`config.mk`:
```
export PLATFORM = ihp-sg13g2
export DESIGN_NAME = cpu_clock_ctrl
export DESIGN_NICKNAME = d
export VERILOG_FILES = /design/src/rtl/cpu_ctrl_pkg.sv /design/src/rtl/clk_divider.sv /design/src/rtl/cpu_clock_ctrl.sv
export SDC_FILE = /design/constraint.sdc
export NUM_CORES = 1
export LEC_CHECK = 0
export BUFFER_PORTS_ARGS = -buffer_cell sg13g2_buf_2
export CORE_MARGIN = 20
export CORE_UTILIZATION = 40
export CTS_BUF_LIST = sg13g2_buf_16
export CTS_CLUSTER_DIAMETER = 150
export DETAILED_ROUTE_END_ITERATION = 12
export PLACE_DENSITY = 0.74
export SYNTH_ARGS = -nofsm -noshare
export SYNTH_HDL_FRONTEND = slang
export SYNTH_SLANG_ARGS = --single-unit
```
`constraint.sdc`:
```
create_clock -name clk -period 1.7 [get_ports clk]
set_clock_uncertainty 0.05 [all_clocks]
set_input_delay 0 -clock clk [delete_from_list [all_inputs] [get_ports clk]]
set_output_delay 0 -clock clk [all_outputs]
set_load 0.01 [all_outputs]
```
`src/rtl/cpu_ctrl_pkg.sv`:
```
// Shared definitions for the CPU clock controller: controller states and
// instruction-phase constants.
package cpu_ctrl_pkg;

  typedef enum logic [1:0] {
    HALT  = 2'd0,
    RUN   = 2'd1,
    STEP  = 2'd2,
    DRAIN = 2'd3
  } state_e;

  localparam logic [1:0] LAST_PHASE = 2'd3;

endpackage

```
`src/rtl/clk_divider.sv`:
```
// Programmable clock-enable divider: tick fires once every div+1 enabled
// cycles; the count is held at zero while disabled.
module clk_divider #(
  parameter int unsigned DIV_W = 8
) (
  input  logic             clk,
  input  logic             reset,
  input  logic             en,
  input  logic [DIV_W-1:0] div,
  output logic             tick
);

  logic [DIV_W-1:0] cnt_q, cnt_d;

  // A comparison of >= lets a lowered div take effect at once without
  // waiting for the counter to wrap.
  always_comb begin
    tick  = en && (cnt_q >= div);
    cnt_d = cnt_q;
    if (!en || tick) begin
      cnt_d = '0;
    end else begin
      cnt_d = cnt_q + 1'b1;
    end
  end

  always_ff @(posedge clk) begin
    if (reset) begin
      cnt_q <= '0;
    end else begin
      cnt_q <= cnt_d;
    end
  end

endmodule

```
`src/rtl/cpu_clock_ctrl.sv`:
```
// CPU clock controller: free-run, single-step, drain-to-boundary and
// breakpoint control of a four-phase processor via a divided clock enable.
module cpu_clock_ctrl
  import cpu_ctrl_pkg::*;
#(
  parameter int unsigned DIV_W = 8,
  parameter int unsigned CNT_W = 32
) (
  input  logic             clk,
  input  logic             reset,
  input  logic             run,
  input  logic             halt,
  input  logic             step,
  input  logic [DIV_W-1:0] div,
  input  logic [15:0]      pc,
  input  logic             bp_en,
  input  logic [15:0]      bp_addr,
  input  logic             halt_insn,
  output logic             cpu_en,
  output logic [1:0]       phase,
  output logic             instr_done,
  output logic             running,
  output logic             stopped_bp,
  output logic [CNT_W-1:0] cyc_cnt
);

  state_e           state_q;
  logic [1:0]       phase_q;
  logic             stopped_bp_q;
  logic [CNT_W-1:0] cyc_cnt_q;
  logic             first_q;
  logic             tick;
  logic             bp_hit;

  clk_divider #(
    .DIV_W(DIV_W)
  ) u_div (
    .clk  (clk),
    .reset(reset),
    .en   (state_q != HALT),
    .div  (div),
    .tick (tick)
  );

  // The breakpoint must veto the very tick that would start the instruction,
  // so the enable path is combinational from the divider and pc compare.
  always_comb begin
    bp_hit     = tick && (state_q == RUN) && (phase_q == 2'd0) && bp_en &&
                 (pc == bp_addr) && !first_q;
    cpu_en     = tick && !bp_hit;
    instr_done = cpu_en && (phase_q == LAST_PHASE);
    running    = (state_q != HALT);
    phase      = phase_q;
    stopped_bp = stopped_bp_q;
    cyc_cnt    = cyc_cnt_q;
  end

  always_ff @(posedge clk) begin
    if (reset) begin
      state_q      <= HALT;
      phase_q      <= '0;
      stopped_bp_q <= 1'b0;
      cyc_cnt_q    <= '0;
      first_q      <= 1'b0;
    end else begin
      if (cpu_en) begin
        phase_q   <= phase_q + 2'd1;
        cyc_cnt_q <= cyc_cnt_q + 1'b1;
      end
      if (instr_done) begin
        first_q <= 1'b0;
      end
      unique case (state_q)
        HALT: begin
          if (!halt && step) begin
            state_q      <= STEP;
            stopped_bp_q <= 1'b0;
            first_q      <= 1'b1;
          end else if (!halt && run) begin
            state_q      <= RUN;
            stopped_bp_q <= 1'b0;
            first_q      <= 1'b1;
          end
        end
        RUN: begin
          // A halt landing exactly on a boundary stops there rather than
          // draining a whole further instruction.
          if (bp_hit) begin
            state_q      <= HALT;
            stopped_bp_q <= 1'b1;
          end else if (instr_done && (halt_insn || halt)) begin
            state_q <= HALT;
          end else if (halt) begin
            state_q <= DRAIN;
          end
        end
        STEP: begin
          if (instr_done) begin
            state_q <= HALT;
          end else if (halt) begin
            state_q <= DRAIN;
          end
        end
        DRAIN: begin
          if (instr_done) begin
            state_q <= HALT;
          end
        end
        default: state_q <= HALT;
      endcase
    end
  end

endmodule
```
# Word level (Yosys, flattened, before mapping)
# Index checks and enable logic that the tools add are counted.
[word_totals]
reg_bits = 46
latchBits = 0
ramBits = 0
mem_bits_ro = 0
mem_count = 0
[op_classes]
addsub = 3
mul = 0
div_mod_pow = 0
order_cmp = 1
n_eq_ne = 8
shift = 0
mux = 16
bitwise = 0
reduce_logical = 24
[op_table]
columns = ["operator", "count"]
rows = [
  ["$add 32x1->32 const B", 1],
  ["$eq 16x16->1", 1],
  ["$mux 2", 7],
  ["$logic_and 1x1->1", 11],
  ["$add 8x1->8 const B", 1],
  ["$ge 8x8->1", 1],
  ["$pmux 2 s4", 1],
  ["$mux 1", 7],
  ["$eq 2x2->1 const B", 3],
  ["$logic_not 1->1", 4],
  ["$logic_not 2->1", 2],
  ["$ne 2x2->1 const B", 2],
  ["$reduce_bool 2->1", 2],
  ["$ne 3x3->1 const B", 1],
  ["$reduce_and 3->1", 1],
  ["$add 2x1->2 const B", 1],
  ["$eq 2x1->1 const B", 1],
  ["$logic_or 1x1->1", 2],
  ["$pmux 1 s2", 1],
  ["$reduce_and 2->1", 1],
  ["$reduce_or 2->1", 1],
]

# Logic depth before layout (Yosys ltp)
# Gate-level depths: netlist of the first run.
[depth]
ltp_word = 14
mapped_depth = 11

# Modules after synthesis
# From an unflattened synthesis of the first run, not the netlist that was laid out.
[unflattened]
cells_unflattened = 319
area_unflattened_um2 = 5011.3
[by_module_without_submodules]
columns = ["mod", "n_inst", "cells_per_inst", "area_per_inst_um2", "seq_area_each_um2"]
rows = [
  ["cpu_clock_ctrl", 1, 259, 4122.3, 1861.6],
  ["clk_divider", 1, 60, 889.1, 391.9],
]

# Worst setup path before layout of the first run
# Ideal clock, no wire load.
[synth_timing]
path_type = "register -> register"
start = "register cyc_cnt_q[1], in the netlist cyc_cnt[1]"
end = "register cyc_cnt_q[26], in the netlist cyc_cnt[26]"
setup_time_ps = 118
arrival_time_ps = 1331
t_required_ps = 1532
path_slack_ps = 201
path_stages_with_launch = 9
synth_period_minus_slack_ps = 1499
path_cell_list = "dfrbpq_1 and4_1 buf_8 and4_1 buf_8 nor2b_2 and4_2 nand4_1 mux2_1"
[synth_via]
elab_chain_cells = 1
[synth_rtl]
columns = ["item", "line", "source"]
rows = [
  ["start, declared", "cpu_clock_ctrl.sv:30", "logic [CNT_W-1:0] cyc_cnt_q;"],
  ["start signal, assigned", "cpu_clock_ctrl.sv:68", "cyc_cnt_q <= cyc_cnt_q + 1'b1;"],
  ["$add 32x1->32", "cpu_clock_ctrl.sv:68", ""],
]
# Every way passes these cells.
# A chain may end at the register's enable or synchronous reset.

# Worst setup path after layout of the first run
[layout_timing]
start = "register u_div.cnt_q[2]"
end = "register cyc_cnt_q[15], in the netlist cyc_cnt[15]"
[layout_via]
elab_chain_cells = 9
[layout_rtl]
columns = ["item", "line", "source"]
rows = [
  ["start, declared", "clk_divider.sv:13", "logic [DIV_W-1:0] cnt_q, cnt_d;"],
  ["start signal, assigned", "clk_divider.sv:31", "cnt_q <= cnt_d;"],
  ["$ge 8x8->1 *", "clk_divider.sv:18", "tick = en && (cnt_q >= div);"],
  ["$logic_and 1x1->1 *", "clk_divider.sv:18", ""],
  ["$logic_and 1x1->1 (4 in a row)", "cpu_clock_ctrl.sv:48", "bp_hit = tick && (state_q == RUN) && (phase_q == 2'd0) && bp_en &&"],
  ["$logic_and 1x1->1", "cpu_clock_ctrl.sv:49", "(pc == bp_addr) && !first_q;"],
  ["$logic_not 1->1", "cpu_clock_ctrl.sv:50", "cpu_en = tick && !bp_hit;"],
  ["$logic_and 1x1->1 *", "cpu_clock_ctrl.sv:50", ""],
]
# Mark *: on every way between the ends. The rest lies on a longest branch, timed or not.

==> results of run 1 <==
[path summary, 6_finish.rpt]
path,endpoint,slack (ns),cells past startpoint
hold reg to reg,u_div.cnt_q[0],0.26,1
setup reg to reg,cyc_cnt[15],0.11,10
setup / recovery,cyc_cnt[15],0.11,10
hold / removal,state_q[1],0.06,3
[cell usage after synthesis (4+ instances only)]
| library cell | number |
|---|---|
| buf_8 | 5 |
| o21ai_1 | 24 |
| nand2_1 | 14 |
| a21oi_1 | 29 |
| xnor2_1 | 11 |
| a21o_1 | 6 |
| nand4_1 | 21 |
| mux2_1 | 9 |
| nand3_1 | 14 |
| nor2_1 | 31 |
| nor3_1 | 5 |
| or3_1 | 10 |
| inv_1 | 17 |
| and3_1 | 4 |
| and2_1 | 6 |
| nand3b_1 | 6 |
| nor2b_1 | 15 |
| dfrbpq_1 | 46 |
| xor2_1 | 17 |
| nand2b_1 | 5 |
| buf_1 | 5 |
| and4_1 | 6 |
| nor4_1 | 6 |
[registers in the layout, indices dropped and copies added (netlist names)]
| register | flops |
|---|---|
| stopped_bp | 1 |
| phase | 2 |
| state_q | 2 |
| first_q | 1 |
| u_div.cnt_q | 8 |
| cyc_cnt | 32 |
[kinds of logic (layout without fill, tap and decap cells)]
kind of cell / Yosys count / in the layout / share of synthesized area, %
and+or+nand+nor: 160 / 160 / 29.7
AOI/OAI and AO/OA: 63 / 63 / 11.4
DFF: 46 / 46 / 42.0
buffers and inverters: 33 / 151 / 6.09
xor gates and xnor gates: 28 / 28 / 7.58
muxes: 9 / 9 / 3.05
other: 1 / 46 / 0.135
[routing by layer]
metal   global-route usage, %  wire length, um  vias to the layer above
Metal5                      0                0                        -
Metal4                  0.210              419                        0
Metal3                   9.78             4730                       71
Metal2                   19.4             6960                     1254
Metal1                      -                -                     1520
[repair_timing]
action	in CTS	in global routing
setup buffers	0	10
hold endpoints to repair	2	0
hold buffers	1	0
setup endpoints to repair	0	20
resized for setup	0	2
[cells in the final DEF, fill, tap and decap left out, types with 3 or more instances in the layout]
cell      count
nand3_1      14
and3_1        4
nand2_1      14
buf_2        85
nor2_1       31
nand3b_1      6
a221oi_1      3
and4_1        6
nor4_1        6
buf_1        32
buf_4         4
xor2_1       17
mux2_1        9
a21o_1        6
o21ai_1      24
nand4_1      21
and2_1        6
or3_1        10
dfrbpq_1     46
a21oi_1      29
tiehi        46
or2_1         3
nor3_1        4
nor2b_1      15
buf_16        9
xnor2_1      11
inv_1        19
nand2b_1      5
[area by class of cell]
class / count / area (um2)
Fill cell: 724 / 5650
Multi-Input combinational cell: 260 / 2780
Sequential cell: 46 / 2250
Timing Repair Buffer: 122 / 1080
Clock buffer: 9 / 408
Tie cell: 46 / 334
Inverter: 18 / 111
Clock inverter: 2 / 10.9
[through the flow]
step	util [%]	hold WS, ns	setup WS (ns)	total power, W	instance area (um2)
after floorplan	-	0.123	0.201	0.00163	5690
after global placement	51.0	0.129	0.127	0.00170	6440
after detailed placement	51.0	0.121	0.0772	0.00171	6440
after CTS	54.5	0.0463	0.0573	0.00282	6880
after global routing	55.2	0.0552	0.00571	0.00288	6970
final	55.2	0.0597	0.108	0.00280	6970
[power breakdown]
group / total (W) / switching [W] / internal [W]
clock network: 0.00109 / 0.000322 / 0.000771
logic: 0.000191 / 0.000107 / 0.0000842
registers: 0.00151 / 0.0000127 / 0.00150
[worst max-delay path: cells and delay by family (launching register included)]
family                 cells  cell delay (ns)
AOI/OAI and AO/OA          4             0.56
and+or+nand+nor            3             0.35
buffers and inverters      3             0.31
DFF                        1             0.21
==> metrics.md, run 1 <==
| Metric | Value |
|---|---|
| Synth area leaders | dfrbpq_1 42%, a21oi_1 4.9%, xor2_1 4.6%, nand4_1 4.3%, nor2_1 4.2% |
| Core box area | 12600 um2 |
| Reg clk slew, reported paths | 0.02 ns |
| Status | completed |
| Gate Count Post-Synth | 340 |
| GP Congestion | 0.512 |
| Critical Path End Type | flip-flop |
| Post-route ant nets | 0 |
| Clk sinks | 46 |
| Nets | 550 |
| PortBufs | 84 |
| Mapped Area | 5360 um2 |
| Max-fanout violation count | 0 |
| Overall Global Routing Usage | 7.04% |
| Max-cap violations | 0 |
| Area leader, netlist | dfrbpq_1 |
| Die height | 156 um |
| Top FF cell, synth | dfrbpq_1 |
| Number of global-route vias before repair | 2913 |
| Setup TNS | 0 ns |
| Critical path required time | 1.69 ns |
| Synth top area share | 42.0% |
| Initial antenna violation count | 0 |
| Post-synthesis sequential area ratio | 42.0% |
| Rel. slew slack | 89.4% |
| Final instance count without filler cells | 503 |
| First DRT Iteration DRCs | 154 |
| H-tree lvl count | 3 |
| Synth unique cells | 40 |
| Share of the clock period used by the worst path | 93.6% |
| Leak | 389 nW |
| Area growth syn-to-layout | 30.1% |
| Post-Route WL | 12.1 mm |
| Root buffer cell | buf_16 |
| Worst-skew pair later-pin latency | 0.17 ns |
| Worst Tran Pin Value | 0.266 ns |
| Worst Setup Start Kind | flip-flop |
| Hold Path Class | input port to flip-flop |
| Starting Density | 42.4% |
| Fin crit period | 1.59 ns |
| Slowest CP cell | dfrbpq_1 |
| Max FO, Critical Path | 6 |
| Fmax | 628 MHz |
| Drt wl/cell | 24.1 um |
| Yosys reg bits | 46 |
| Cell Pwr Density | 401 nW/um2 |
| Num CTS Buffers | 9 |
| Worst vdd ir | 4.77 mV |
| R2R Path Start | u_div.cnt_q[2] |
| Layout cell share with drive strength beyond 1 | 22.5% |
| Largest stage delay, worst path | 0.21 ns |
| DIE AREA | 24300 um2 |
| Max-slew violation count | 0 |
| Syn Area/Cell | 15.8 um2 |
| Total gr overflow | 0 |
| Worst Setup SP | u_div.cnt_q[2] |
| FP Rows | 29 |
| Vias post-DR | 2845 |
| First drt pass iteration count | 4 |
| First-pass GRT wire length | 19.0 mm |
| # setup viols final | 0 |
| Max Root-Sink Buffers | 2 |
| ANT cells | 0 |
| CP Cell Sequence | nand2b_1 -> a221oi_1 -> a21o_1 -> a21o_1 -> buf_1 -> nand3_1 -> buf_4 -> buf_1 -> or3_1 -> a21oi_1 |
| CTS tree | built |
| Placed Cells | 481 |
| Die width | 156 um |
| Largest net degree at the start of global routing | 9 |
| Critical path class | flip-flop to flip-flop |
| Drt drc | 0 |
| Tap cells | 0 |
| Hold_sp | step |
| Detailed Place HPWL | 9.93 mm |
| RSZ-0062 raised after global routing | false |
| Vias per Instance | 5.66 |
| IO Pins | 85 |
| CP Data Arrival Time | 1.58 ns |
| Hold Fails Final Rpt | 0 |
| Synth warn | 1 |
No activity file was read; power rests on OpenSTA's default activity.
==> inputs of run 2 (changes only) <==
--- a/config.mk
+++ b/config.mk
@@ -5,13 +5,15 @@
 export SDC_FILE = /design/constraint.sdc
 export NUM_CORES = 1
 export LEC_CHECK = 0
+export ABC_AREA = 1
+export ABC_CLOCK_PERIOD_IN_PS = 1700
 export BUFFER_PORTS_ARGS = -buffer_cell sg13g2_buf_2
 export CORE_MARGIN = 20
 export CORE_UTILIZATION = 40
 export CTS_BUF_LIST = sg13g2_buf_16
 export CTS_CLUSTER_DIAMETER = 150
 export DETAILED_ROUTE_END_ITERATION = 12
-export PLACE_DENSITY = 0.74
+export PLACE_DENSITY = 0.75
 export SYNTH_ARGS = -nofsm -noshare
 export SYNTH_HDL_FRONTEND = slang
 export SYNTH_SLANG_ARGS = --single-unit
==> run 2 against run 1 <==
  * The flow now finishes with violations (setup timing)
  * Sequential power hardly changed
  * Routed wire length down 11%
  * Sequential share of layout area rose by 0.23 points
==> metrics.md, run 2 <==
| Metric | Value |
|---|---|
| Status | complete, but fails checks |
| Failing checks | setup timing |
| Yosys reg bits | 46 |
| Worst Tran Pin Value | 0.225 ns |
| Max-slew violation count | 0 |
| # setup viols final | 9 |
| WL Metal2 | 6.29 mm |
| Leak | 287 nW |
| Most common cell in the netlist | nor2_1 |
| Tap cells | 0 |
| Commonest cells in the netlist | 59 x nor2_1, 55 x inv_1, 46 x dfrbpq_1, 44 x nor3_1, 34 x nand2_1 |
| Bufs and invs on worst path | 1 |
| Fin crit period | 1.94 ns |
| CP Cell Sequence | nand2_2 -> nor2b_2 -> nand3_1 -> nor3_2 -> nand4_1 -> nand2b_1 -> nor3_2 -> nand3_1 -> buf_1 -> nor4_2 -> nand3_1 -> a221oi_1 |
| Drt wl/cell | 19.3 um |
| Initial antenna violation count | 0 |
| Max FO, Critical Path | 4 |
| Cell Pwr Density | 406 nW/um2 |
| Clk sinks | 46 |
| Largest stage delay, worst path | 0.22 ns |
| Synth area leaders | dfrbpq_1 48%, nor2_1 9.1%, nor3_1 8.5%, inv_1 6.4%, nand2_1 5.3% |
| Gate Count Post-Synth | 336 |
| ANT cells | 0 |
| Worst-skew pair later-pin latency | 0.16 ns |
| Fmax | 514 MHz |
| Core box area | 11000 um2 |
| Total gr overflow | 0 |
| Post-Route WL | 10.8 mm |
| Die width | 148 um |
| Max-cap violations | 0 |
| Share of the clock period used by the worst path | 114% |
| Metal3 routed WL | 4.25 mm |
| Post-route ant nets | 0 |
| Number of global-route vias before repair | 2712 |
| Synth warn | 1 |
| Mapped Area | 4680 um2 |
| Starting Density | 42.5% |
| Top layer in use | Metal4 |
| Top FF cell, synth | dfrbpq_1 |
| DIE AREA | 22000 um2 |
| Largest register FFs | 32 |
| Critical path class | flip-flop to flip-flop |
| RSZ-0062 raised after global routing | true |
| Overall Global Routing Usage | 6.69% |
| Critical path required time | 1.67 ns |
| Hold Path Class | input port to flip-flop |
| Hold Fails Final Rpt | 0 |
| Num CTS Buffers | 9 |
| H-tree lvl count | 3 |
| IO Pins | 85 |
| Final core utilization | 63.6% |
| Placed Cells | 520 |
| Rel. slew slack | 91.0% |
| First DRT Iteration DRCs | 111 |
| Setup TNS | -1.38 ns |
| Worst Setup Start Kind | flip-flop |
| DR WL Metal4 | 289 um |
| Post-synthesis sequential area ratio | 48.1% |
| Slowest CP cell | nor4_2 |
| Vias post-DR | 2700 |
| Die height | 148 um |
| Vias per Instance | 4.81 |
| Worst vdd ir | 8.53 mV |
| Area growth syn-to-layout | 49.8% |
| First-pass GRT wire length | 16.6 mm |
| Most Frequent Cell on Critical Path | nand3_1 |
| PortBufs | 84 |
| First drt pass iteration count | 4 |
| Final instance count without filler cells | 561 |
| GP Congestion | 0.533 |
| CTS tree | built |
| Root buffer cell | buf_16 |
| Drt drc | 0 |
| Commonest non-fill, non-tap cell in the layout | buf_2 |
| CP Data Arrival Time | 1.91 ns |
| Fill cells | 603 |
| Reg clk slew, reported paths | 0.02 ns |
| Post-route design area | 7010 um2 |
| Max-fanout violation count | 0 |
| Nets | 603 |
| Max Root-Sink Buffers | 2 |
| Detailed Place HPWL | 8.63 mm |
| Largest net degree at the start of global routing | 9 |
| Worst setup margin | -0.244 ns |
| Critical Path End Type | flip-flop |
| Syn Area/Cell | 13.9 um2 |
| Synth unique cells | 28 |
| Most frequent cells in the layout | 89 x buf_2, 77 x buf_1, 54 x inv_1 |
| Synth top area share | 48.1% |
| Layout cell share with drive strength beyond 1 | 30.8% |
| Placed Area | 6200 um2 |
| Cell family with most CP delay | simple AND/OR/NAND/NOR gates |
| Area leader, netlist | dfrbpq_1 |
| FP Rows | 27 |
## run 2: changes by cell type in the layout (fill, tap and decap cells not counted), moves of 13 or more
cell and change:
dfrbpq_2 +16, nor2_1 +17, inv_2 +13, a21oi_1 -23, nor3_1 +33, o21ai_1 -17
dfrbpq_1 -16, buf_1 +45, inv_1 +35
## run 2: final timing paths
path | from | to | slack [ns] | depth (start not counted)
max reg2reg | cyc_cnt[1] | cyc_cnt[26] | -0.24 | 12
max | cyc_cnt[1] | cyc_cnt[26] | -0.24 | 12
min reg2reg | first_q | first_q | 0.26 | 2
min | halt | state_q[1] | 0.10 | 4
## run 2: layer usage
metal	vias up	global-route usage, %
Metal1	1519	-
Metal2	1137	18.1
Metal3	44	9.70
Metal4	0	0.0212
Metal5	-	0
## run 2: cell families after synthesis
group / count (synthesis) / share of synthesized area (%)
simple gates: 190 / 35.4
other cells: 1 / 0.155
buf+inv: 64 / 7.79
flops: 46 / 48.1
xor+xnor: 12 / 3.72
compound gates: 23 / 4.80
## run 2: repair_timing
| action | CTS | global route |
|---|---|---|
| pin swaps | 3 | 17 |
| setup endpoints to repair | 10 | 24 |
| setup buffers | 25 | 12 |
| hold endpoints to repair | 4 | 0 |
| gates resized for setup | 7 | 39 |
| cloned | 0 | 0 |
| hold buffers | 1 | 0 |
## run 2: tightest hold or removal path, cell delays in order
cell and delay (ns):
buf_2 0.07, nor3_1 0.05, nor4_2 0.09, nor2_1 0.06
## run 2: power by group
group          internal [W]  total (W)  switching (W)
Combinational     0.0000971   0.000225       0.000127
Sequential          0.00150    0.00151     0.00000958
Clock              0.000781    0.00111       0.000330
## run 2: layout make-up
class / count / area [um2] / area share, %
Tie cell: 46 / 334 / 4.76
Inverter: 60 / 350 / 4.99
Clock buffer: 9 / 408 / 5.82
Multi-Input combinational cell: 225 / 2200 / 31.4
Clock inverter: 7 / 38.1 / 0.543
Timing Repair Buffer: 168 / 1400 / 19.9
Sequential cell: 46 / 2280 / 32.5
## run 2: per-stage QoR
stage	setup WS [ns]	power [W]	hold WS [ns]
6_report	-0.244	0.00285	0.102
5_1_grt	-0.434	0.00294	0.108
4_1_cts	-0.149	0.00284	0.140
3_5_place_dp	-0.144	0.00172	0.139
3_3_place_gp	-0.00290	0.00171	0.136
2_1_floorplan	-0.0918	0.00163	0.124
==> inputs of run 3 (changes only) <==
--- a/config.mk
+++ b/config.mk
@@ -9,11 +9,11 @@
 export ABC_CLOCK_PERIOD_IN_PS = 1700
 export BUFFER_PORTS_ARGS = -buffer_cell sg13g2_buf_2
 export CORE_MARGIN = 20
-export CORE_UTILIZATION = 40
+export CORE_UTILIZATION = 50
 export CTS_BUF_LIST = sg13g2_buf_16
 export CTS_CLUSTER_DIAMETER = 150
 export DETAILED_ROUTE_END_ITERATION = 12
-export PLACE_DENSITY = 0.75
+export PLACE_DENSITY = 0.89
 export SYNTH_ARGS = -nofsm -noshare
 export SYNTH_HDL_FRONTEND = slang
 export SYNTH_SLANG_ARGS = --single-unit
==> constraint.sdc (replaced) <==
create_clock -name clk -period 1.7 [get_ports clk]
set_clock_uncertainty 0.05 [all_clocks]
set_input_delay 0 -clock clk [delete_from_list [all_inputs] [get_ports clk]]
set_output_delay 0 -clock clk [all_outputs]
set_load 0.005 [all_outputs]
==> run 3 against run 2 <==
  * The flow still finishes with violations (setup timing)
  * Setup slack lost 0.024 ns
  * Critical path depth grew 3
  * Combinational power grew 4%
  * Sequential cell count is the same
  * Via count grew 11%
  * Largest cell class is now multi-input combinational cells
  * Die area shrank 15%
  * Routed wire length grew 19%
  * Critical endpoint is now cyc_cnt[30]
  * Clock-buffer cell count is the same
==> metrics.md, run 3 (synthesis results as in run 2) <==
| Metric | Value |
|---|---|
| Status | complete, but fails checks |
| Failing checks | setup timing |
| Cell Pwr Density | 397 nW/um2 |
| Hold Fails Final Rpt | 0 |
| Most frequent cells in the layout | 102 x buf_2, 72 x buf_1, 52 x inv_1 |
| Fill cells | 323 |
| Max FO, Critical Path | 3 |
| Slowest CP cell | dfrbpq_1 |
| Die width | 137 um |
| Largest stage delay, worst path | 0.20 ns |
| Worst Setup SP | cyc_cnt[8] |
| Number of global-route vias before repair | 2891 |
| Clk sinks | 46 |
| FP Rows | 24 |
| Leak | 152 nW |
| Worst setup margin | -0.268 ns |
| Hold_sp | halt |
| Post-Route WL | 12.9 mm |
| Area occupied by registers | 2270 um2 |
| First DRT Iteration DRCs | 227 |
| Hold_ws | 0.150 ns |
| Core box area | 8750 um2 |
| Vias post-DR | 3006 |
| Starting Density | 53.5% |
| Worst Setup Start Kind | flip-flop |
| Critical Path End Type | flip-flop |
| CP Data Arrival Time | 1.96 ns |
| Worst Tran Pin Value | 0.222 ns |
| Hold Path Class | input port to flip-flop |
| Cell family with most CP delay | simple AND/OR/NAND/NOR gates |
| Bufs and invs on worst path | 2 |
| First-pass GRT wire length | 18.7 mm |
| Worst r2r dst | cyc_cnt[30] |
| H-tree lvl count | 3 |
| IO Pins | 85 |
| RSZ-0062 raised after global routing | true |
| Post-route design area | 7230 um2 |
| R2R Path Start | cyc_cnt[8] |
| Worst r2r path cells | 15 |
| Die height | 137 um |
| Layout cell share with drive strength beyond 1 | 34.9% |
| Placed Area | 6130 um2 |
| Worst-skew pair later-pin latency | 0.16 ns |
| Reg clk slew, reported paths | 0.02 ns |
| First drt pass iteration count | 4 |
| Overall Global Routing Usage | 9.09% |
| CP Cell Sequence | nand2_1 -> nor3_2 -> inv_2 -> nor3_2 -> nand4_1 -> nand2b_1 -> nor3_2 -> nand3_1 -> nor3_2 -> nand3_1 -> nor3_2 -> buf_2 -> nand2_2 -> nand2b_2 -> nor2b_2 |
| Max-cap violations | 0 |
| PortBufs | 84 |
| Tap cells | 0 |
| Drt wl/cell | 22.6 um |
| Setup TNS | -2.06 ns |
| Most Frequent Cell on Critical Path | nor3_2 |
| ANT cells | 0 |
| Worst vdd ir | 4.56 mV |
| Total gr overflow | 0 |
| Rel. slew slack | 91.1% |
| Area growth syn-to-layout | 54.5% |
| CTS tree | built |
| DIE AREA | 18700 um2 |
| Reg2reg setup slack | -0.27 ns |
| Nets | 613 |
| Critical path class | flip-flop to flip-flop |
| Root buffer cell | buf_16 |
| Share of the clock period used by the worst path | 116% |
| Vias per Instance | 5.26 |
| Num CTS Buffers | 9 |
| Fmax | 508 MHz |
| Hold path cells | 4 |
| Drt drc | 0 |
| Critical path required time | 1.69 ns |
| Detailed Place HPWL | 8.88 mm |
| Max-slew violation count | 0 |
| Max Root-Sink Buffers | 2 |
| Area of the multi-input gates | 2300 um2 |
| Initial antenna violation count | 0 |
| Fin crit period | 1.97 ns |
| Post-route ant nets | 0 |
| Commonest non-fill, non-tap cell in the layout | buf_2 |
| Hold Path End | state_q[1] |
| # setup viols final | 18 |
| Largest register FFs | 32 |
| Largest net degree at the start of global routing | 9 |
| Max-fanout violation count | 0 |
| GP Congestion | 0.516 |
## run 3: where the power goes
group,internal [W],switching (W)
Sequential,0.00150,0.0000133
Combinational,0.0000953,0.000137
Clock,0.000781,0.000344
Total,0.00238,0.000494
## run 3: what timing repair did
item,4_1_cts,5_1_grt
setup buffers,38,26
setup endpoints to repair,17,29
resized for setup,21,59
endpoints found under the hold margin,3,0
hold buffers,1,0
pin swaps,9,20
gates cloned,0,0
## run 3: worst reg2reg max path, stage by stage, from the launching register on
cell and delay, ns:
dfrbpq_1 0.20, nand2_1 0.08, nor3_2 0.11, inv_2 0.06, nor3_2 0.10, nand4_1 0.15
nand2b_1 0.14, nor3_2 0.12, nand3_1 0.17, nor3_2 0.11, nand3_1 0.16, nor3_2 0.11
buf_2 0.11, nand2_2 0.06, nand2b_2 0.04, nor2b_2 0.09
## run 3: cell type report
cell class | instances | share of cell area, %
inverters | 60 | 4.94
flip-flops and latches | 46 | 31.3
clock inverters | 7 | 0.527
repair buffers | 178 | 21.1
tie cells | 46 | 4.62
clock buffers | 9 | 5.64
multi-input cells | 225 | 31.9
## run 3: worst max path at each step
stage               depth (start not counted)          end
floorplan                                  14  cyc_cnt[30]
CTS                                        12  cyc_cnt[26]
global placement                           12  cyc_cnt[26]
finish                                     15  cyc_cnt[30]
detailed placement                         12  cyc_cnt[26]
global route                               15  cyc_cnt[30]
## run 3: metrics by stage
| stage | total power [W] | setup slack, ns | std cells | util (%) |
|---|---|---|---|---|
| detailed placement | 0.00171 | -0.210 | 512 | 70.0 |
| CTS | 0.00285 | -0.134 | 567 | 79.5 |
| floorplan | 0.00163 | -0.0787 | 381 | - |
| global placement | 0.00170 | -0.0280 | 512 | 70.0 |
| global route | 0.00294 | -0.369 | 571 | 82.6 |
| finish | 0.00287 | -0.268 | 571 | 82.6 |
## run 3: layer usage
layer	routed length, um	GRT usage, %	vias to the layer above
Metal3	4720	11.4	138
Metal2	7260	26.5	1333
Metal4	938	0.460	0
Metal5	0	0	-
Metal1	-	-	1535
